--- src/rtl/led_panel_pkg.sv ---
// Shared constants and parser state type for the LED panel frame loader.
// Imported by the frame loader top and its double-buffer store.
package led_panel_pkg;

    localparam logic [7:0] SYNC_BYTE  = 8'hA5;
    localparam logic [7:0] CMD_LOAD   = 8'h01;
    localparam logic [7:0] CMD_COLOUR = 8'h02;
    localparam logic [7:0] CMD_CLEAR  = 8'h03;

    localparam int FRAME_COLS = 16;
    localparam int ROW_BITS   = 8;
    localparam int COL_BITS   = $clog2(FRAME_COLS);

    typedef enum logic [1:0] {
        IDLE    = 2'd0,
        CMD     = 2'd1,
        PAYLOAD = 2'd2,
        CHECK   = 2'd3
    } parser_state_t;

endpackage

--- src/rtl/led_frame_dbuf.sv ---
// Double-buffered 16x8 frame store: back-side write/clear, swap on request,
// combinational read of the display side.
module led_frame_dbuf
    import led_panel_pkg::*;
(
    input  logic                clk,
    input  logic                reset,
    input  logic                wr_en,
    input  logic [COL_BITS-1:0] wr_addr,
    input  logic [ROW_BITS-1:0] wr_data,
    input  logic                clear,
    input  logic                swap,
    input  logic [COL_BITS-1:0] rd_col,
    output logic [ROW_BITS-1:0] rd_data
);

    logic disp_sel_reg;
    logic [FRAME_COLS-1:0][ROW_BITS-1:0] buf0_flat;
    logic [FRAME_COLS-1:0][ROW_BITS-1:0] buf1_flat;

    // The back buffer is whichever one is not being displayed.
    logic back0_sel;
    assign back0_sel = disp_sel_reg;

    always_ff @(posedge clk or posedge reset) begin
        if (reset) begin
            disp_sel_reg <= 1'b0;
        end else if (swap) begin
            disp_sel_reg <= ~disp_sel_reg;
        end
    end

    genvar gi;
    generate
        for (gi = 0; gi < FRAME_COLS; gi++) begin : g_col
            logic [ROW_BITS-1:0] col0_reg;
            logic [ROW_BITS-1:0] col1_reg;
            logic                hit;

            assign hit = wr_en && (wr_addr == COL_BITS'(gi));

            always_ff @(posedge clk or posedge reset) begin
                if (reset) begin
                    col0_reg <= '0;
                    col1_reg <= '0;
                end else if (back0_sel) begin
                    if (clear)    col0_reg <= '0;
                    else if (hit) col0_reg <= wr_data;
                end else begin
                    if (clear)    col1_reg <= '0;
                    else if (hit) col1_reg <= wr_data;
                end
            end

            assign buf0_flat[gi] = col0_reg;
            assign buf1_flat[gi] = col1_reg;
        end
    endgenerate

    assign rd_data = disp_sel_reg ? buf1_flat[rd_col] : buf0_flat[rd_col];

endmodule

--- src/rtl/led_frame_loader.sv ---
// UART packet parser feeding a double-buffered LED frame store and colour
// register; frames become visible only at a driver frame boundary.
module led_frame_loader #(
    parameter logic [7:0] SYNC_BYTE    = led_panel_pkg::SYNC_BYTE,
    parameter int         TIMEOUT_CLKS = 1024,
    parameter logic [2:0] RGB_RESET    = 3'b101
) (
    input  logic       clk,
    input  logic       reset,
    input  logic [7:0] rx_data,
    input  logic       rx_dv,
    input  logic       frame_sync,
    input  logic [3:0] rd_col,
    output logic [7:0] rd_data,
    output logic [2:0] rgb,
    output logic       frame_pending,
    output logic       busy,
    output logic       err
);

    import led_panel_pkg::*;

    localparam int TW = $clog2(TIMEOUT_CLKS);
    localparam logic [TW-1:0] TMO_LAST = TW'(TIMEOUT_CLKS - 1);

    parser_state_t state_reg, state_next;
    logic [COL_BITS-1:0] idx_reg, idx_next;
    logic [7:0]          cmd_reg, cmd_next;
    logic [7:0]          chk_reg, chk_next;
    logic [2:0]          colour_reg, colour_next;
    logic [TW-1:0]       tmo_cnt_reg, tmo_cnt_next;
    logic [2:0]          rgb_reg;
    logic                pending_reg, pending_next;
    logic                err_reg, err_next;

    logic wr_en, clear, swap, pending_clr;
    logic commit_load, commit_colour;
    logic timeout, last_payload;

    assign timeout      = (state_reg != IDLE) && !rx_dv && (tmo_cnt_reg == TMO_LAST);
    assign last_payload = (cmd_reg == CMD_LOAD) ? (idx_reg == COL_BITS'(FRAME_COLS - 1)) : 1'b1;

    always_ff @(posedge clk or posedge reset) begin
        if (reset) begin
            state_reg   <= IDLE;
            idx_reg     <= '0;
            cmd_reg     <= '0;
            chk_reg     <= '0;
            colour_reg  <= '0;
            tmo_cnt_reg <= '0;
            rgb_reg     <= RGB_RESET;
            pending_reg <= 1'b0;
            err_reg     <= 1'b0;
        end else begin
            state_reg   <= state_next;
            idx_reg     <= idx_next;
            cmd_reg     <= cmd_next;
            chk_reg     <= chk_next;
            colour_reg  <= colour_next;
            tmo_cnt_reg <= tmo_cnt_next;
            pending_reg <= pending_next;
            err_reg     <= err_next;
            if (commit_colour) rgb_reg <= colour_reg;
        end
    end

    always_comb begin
        state_next    = state_reg;
        idx_next      = idx_reg;
        cmd_next      = cmd_reg;
        chk_next      = chk_reg;
        colour_next   = colour_reg;
        err_next      = 1'b0;
        wr_en         = 1'b0;
        clear         = 1'b0;
        pending_clr   = 1'b0;
        commit_load   = 1'b0;
        commit_colour = 1'b0;

        case (state_reg)
            IDLE: begin
                if (rx_dv && rx_data == SYNC_BYTE) state_next = CMD;
            end
            CMD: begin
                if (rx_dv) begin
                    cmd_next = rx_data;
                    chk_next = rx_data;
                    idx_next = '0;
                    case (rx_data)
                        CMD_LOAD: begin
                            state_next  = PAYLOAD;
                            pending_clr = 1'b1;
                        end
                        CMD_COLOUR: state_next = PAYLOAD;
                        CMD_CLEAR:  state_next = CHECK;
                        default: begin
                            state_next = IDLE;
                            err_next   = 1'b1;
                        end
                    endcase
                end
            end
            PAYLOAD: begin
                if (rx_dv) begin
                    chk_next = chk_reg ^ rx_data;
                    idx_next = idx_reg + 1'b1;
                    if (cmd_reg == CMD_LOAD) wr_en = 1'b1;
                    else                     colour_next = rx_data[2:0];
                    if (last_payload) state_next = CHECK;
                end
            end
            CHECK: begin
                if (rx_dv) begin
                    state_next = IDLE;
                    if (rx_data == chk_reg) begin
                        commit_load   = (cmd_reg == CMD_LOAD);
                        commit_colour = (cmd_reg == CMD_COLOUR);
                        clear         = (cmd_reg == CMD_CLEAR);
                    end else begin
                        err_next = 1'b1;
                    end
                end
            end
            default: state_next = IDLE;
        endcase

        if (timeout) begin
            state_next = IDLE;
            err_next   = 1'b1;
        end
    end

    always_comb begin
        tmo_cnt_next = tmo_cnt_reg + 1'b1;
        if (state_reg == IDLE || rx_dv || timeout) tmo_cnt_next = '0;
    end

    // Swap looks at the registered pending flag, so a commit landing on the
    // same frame_sync waits for the next boundary.
    assign swap = frame_sync && pending_reg;

    always_comb begin
        pending_next = pending_reg;
        if (swap || pending_clr)     pending_next = 1'b0;
        if (commit_load || clear)    pending_next = 1'b1;
    end

    led_frame_dbuf u_dbuf (
        .clk     (clk),
        .reset   (reset),
        .wr_en   (wr_en),
        .wr_addr (idx_reg),
        .wr_data (rx_data),
        .clear   (clear),
        .swap    (swap),
        .rd_col  (rd_col),
        .rd_data (rd_data)
    );

    assign rgb           = rgb_reg;
    assign frame_pending = pending_reg;
    assign busy          = (state_reg != IDLE);
    assign err           = err_reg;

endmodule

--- config.mk ---
export PLATFORM = asap7
export DESIGN_NAME = led_frame_loader
export DESIGN_NICKNAME = d
export VERILOG_FILES = /design/src/rtl/led_panel_pkg.sv /design/src/rtl/led_frame_dbuf.sv /design/src/rtl/led_frame_loader.sv
export SDC_FILE = /design/constraint.sdc
export NUM_CORES = 1
export LEC_CHECK = 0
export BUFFER_PORTS_ARGS = -buffer_cell BUFx4_ASAP7_75t_R
export CAP_MARGIN = 20
export CORE_MARGIN = 2
export CORE_UTILIZATION = 30
export CORNER = BC
export DETAILED_ROUTE_END_ITERATION = 8
export GPL_TIMING_DRIVEN = 0
export HOLD_SLACK_MARGIN = 8.0
export SLEW_MARGIN = 5
export SYNTH_ARGS = -nofsm -noshare
export SYNTH_HDL_FRONTEND = slang
export SYNTH_SLANG_ARGS = --single-unit
--- constraint.sdc ---
# times in ps, capacitances in fF
create_clock -name clk -period 1020 [get_ports clk]
set_input_delay 51 -clock clk [delete_from_list [all_inputs] [get_ports clk]]
set_output_delay 51 -clock clk [all_outputs]
set_load 0.5 [all_outputs]
==> results.yml <==
synth:
  synth.avg_cell_area_um2: 0.1395
  synth_cells: 1963
  synth_top_area_share_pct: 41.13
  yosysWarnings: 1
  yosysTopAreaCell: "DFFASRHQNx1"
  synth_cell_types: 40
  synth_area_leaders: "DFFASRHQNx1, OA211x2, AO22x1"
  synthArstFlopShare_pct: 100.0
  synthFlopType: "DFFASRHQNx1"
  ys_seq_elements: 297
  synth_common_cells: "DFFASRHQNx1, INVx1, BUFx2"
  seq_area_frac_synth_pct: 41.13
  yosysMostFrequentCell: "DFFASRHQNx1"
  synth_area_um2: 273.8
setup_path:
  critPathBufInv: 3
  path_depth: 6
  crit_required_ps: 969
  path_class: "register to primary output"
  crit_chain: "INVx1 > BUFx2 > NOR2x1 > AO33x2 > AO221x1 > BUFx4"
  cp.arrival_ps: 312
  cp-end-kind: "primary output"
  r2r_cells: 7
  crit_fanout: 10
  crit_family: "compound AO/OA/AOI/OAI gates"
  slowest_delay_ps: 66
  cp-start-kind: "register"
  crit_slowest_cell: "DFFASRHQNx1"
sta:
  max_freq_mhz: 2755
  worst_slew_pin_slew_ps: 134.4
  slew_headroom_pct: 57.99
  fin_crit_sh_pct: 35.59
  timing.final.ws_setup_ps: 657.0
  holdWs_ps: 17.39
  fin_crit_ps: 363.0
  hold_viol_final: 0
  rsz0062_at_grt: "false"
  setup_viol: 0
  slew_viol_final: 0
  skew_ps: 8.541
power_and_ir_drop:
  p_switching_uw: 442.1
  clkPwrFrac_pct: 26.9
  peakVddDrop_uv: 1420
  power_density_nw_per_um2: 4284
  p_comb_share_pct: 32.2
  p_int_uw: 872.4
  switching_share_pct: 33.63
  p_leak_uw: 0.1771
  pwr-share-seq_pct: 40.8
floorplanning:
  fp.dieH_um: 34.21
  fp.dieW_um: 34.21
  row_count: 111
  start_util_pct: 30.31
  pin_count: 30
  die_area_um2: 1170
  fp.coreArea_um2: 903.1
cts:
  cts_sinks: 297
  root_buffer: "BUFx8"
  numCtsBuffers: 18
  cts_setup_buffers: 0
  clkTransAtPathRegs_ps: 15
  cts_buffer_depth: 3
  htree_levels: 1
  cts_tree: "built"
  clk_latency_ps: 72
  cts-resized-gates: 0
  hold_buffers: 2
finish:
  nets: 2331
  final_cell_area_um2: 306.9
  n_antenna_cell: 0
  final_layout_size_suffix_gt1_share_pct: 30.44
  syn_to_final_growth_pct: 12.11
detailed_routing:
  top_layer_used: "M6"
  drt-vias-per-instance: 8.886
  dr.pass1.iters: 4
  post_drt_wl_per_cell_um: 3.501
  ant_nets: 0
  wirelength_um: 9116
  m2_length_um: 3169
  wl_m4_um: 1336
  wl_m3_um: 4351
  vias: 23140
  drt_iter0_markers: 707
  post-route-drc-count: 0
global_routing:
  grt_pass1_vias: 18990
  grtUsageTotal_pct: 8.832
  grt_max_degree: 57
  grt_first_pass_wirelength_um: 12690
  gr-total-overflow: 0
placement:
  dpl-instance-area_um2: 299.6
  gp_congestion: 0.6331
  port_buffers: 28
  pre_cts_ws_ps: 698.5
  hpwlAfterDp_um: 6709
status:
  status: "finished clean"
hold_path:
  hold_path.class: "input pin to async pin"
job:
  drv_cap: 0
[routing by layer]
layer / track usage, % / vias up
M2: 21.05 / 13200
M5: 1.530 / 9
M4: 2.725 / 184
M6: 0 / 0
M3: 17.70 / 2244
M1: - / 7503
M7: 0 / -
[cells in the final DEF (no fill, tap or decap), drive strengths merged, types with 46 or more instances in the layout]
master       n
DFFASRHQN  297
TIEHI      297
INV        249
BUF        248
AO22       190
NAND2      139
OA211      128
OR3        115
AND2       105
AO21        93
OAI21       79
AND3        75
OA33        75
NOR2        47
OAI22       46
[cell families after synthesis]
| group | share of synthesized area [%] |
|---|---|
| simple gates | 18.08 |
| other cells | 0.01598 |
| flops | 41.13 |
| xor+xnor | 1.204 |
| buf+inv | 9.283 |
| compound gates | 30.29 |
[worst reg2reg max path: stages (launching register included)]
cell and delay [ps]:
DFFASRHQNx1 59, INVx1 17, OR3x1 32, BUFx3 24
OR4x1 50, BUFx2 41, OA33x2 39, OAI21x1 7
[power groups by stage]
stage | clock, µW | sequential (µW) | combinational [µW]
finish | 354 | 537 | 424
detailed placement | 0 | 545 | 417
global placement | 0 | 568 | 409
global route | 367 | 540 | 439
CTS | 355 | 537 | 418
floorplan | 0 | 551 | 354
[through the flow]
stage / std cells / TNS [ps] / total power (µW) / util [%]
final: 2604 / 0 / 1315 / 33.99
after global routing: 2604 / 0 / 1346 / 33.99
after floorplan: 2259 / 0 / 904.5 / -
after global placement: 2565 / -149.4 / 976.8 / 32.96
after detailed placement: 2571 / 0 / 962.0 / 33.18
after CTS: 2604 / 0 / 1310 / 33.99
[layout make-up]
class | count | area (µm²)
plain buffers | 186 | 14.73
clock buffers | 26 | 6.692
clock inverters | 5 | 0.4520
fillers | 4163 | 596.1
inverters | 244 | 10.72
multi-input cells | 1235 | 135.7
flip-flops and latches | 297 | 112.6
well taps | 278 | 8.106
tie cells | 297 | 12.99
repair buffers | 36 | 4.928
[final timing paths]
kind	end	slack (ps)	from
worst max-delay path	rd_data[2]	657	u_dbuf.back0_sel
max in group asynchronous	u_dbuf.g_col[2].col1_reg[3]	873	reset
worst min-delay path	u_dbuf.g_col[14].col0_reg[3]	17	reset
worst min register to register	u_dbuf.g_col[0].col0_reg[5]	40	u_dbuf.g_col[0].col0_reg[5]
worst max register to register	u_dbuf.g_col[0].col1_reg[2]	733	cmd_reg[1]
min in group clk	idx_reg[3]	19	rx_dv
(Power assumes the default switching activity.)
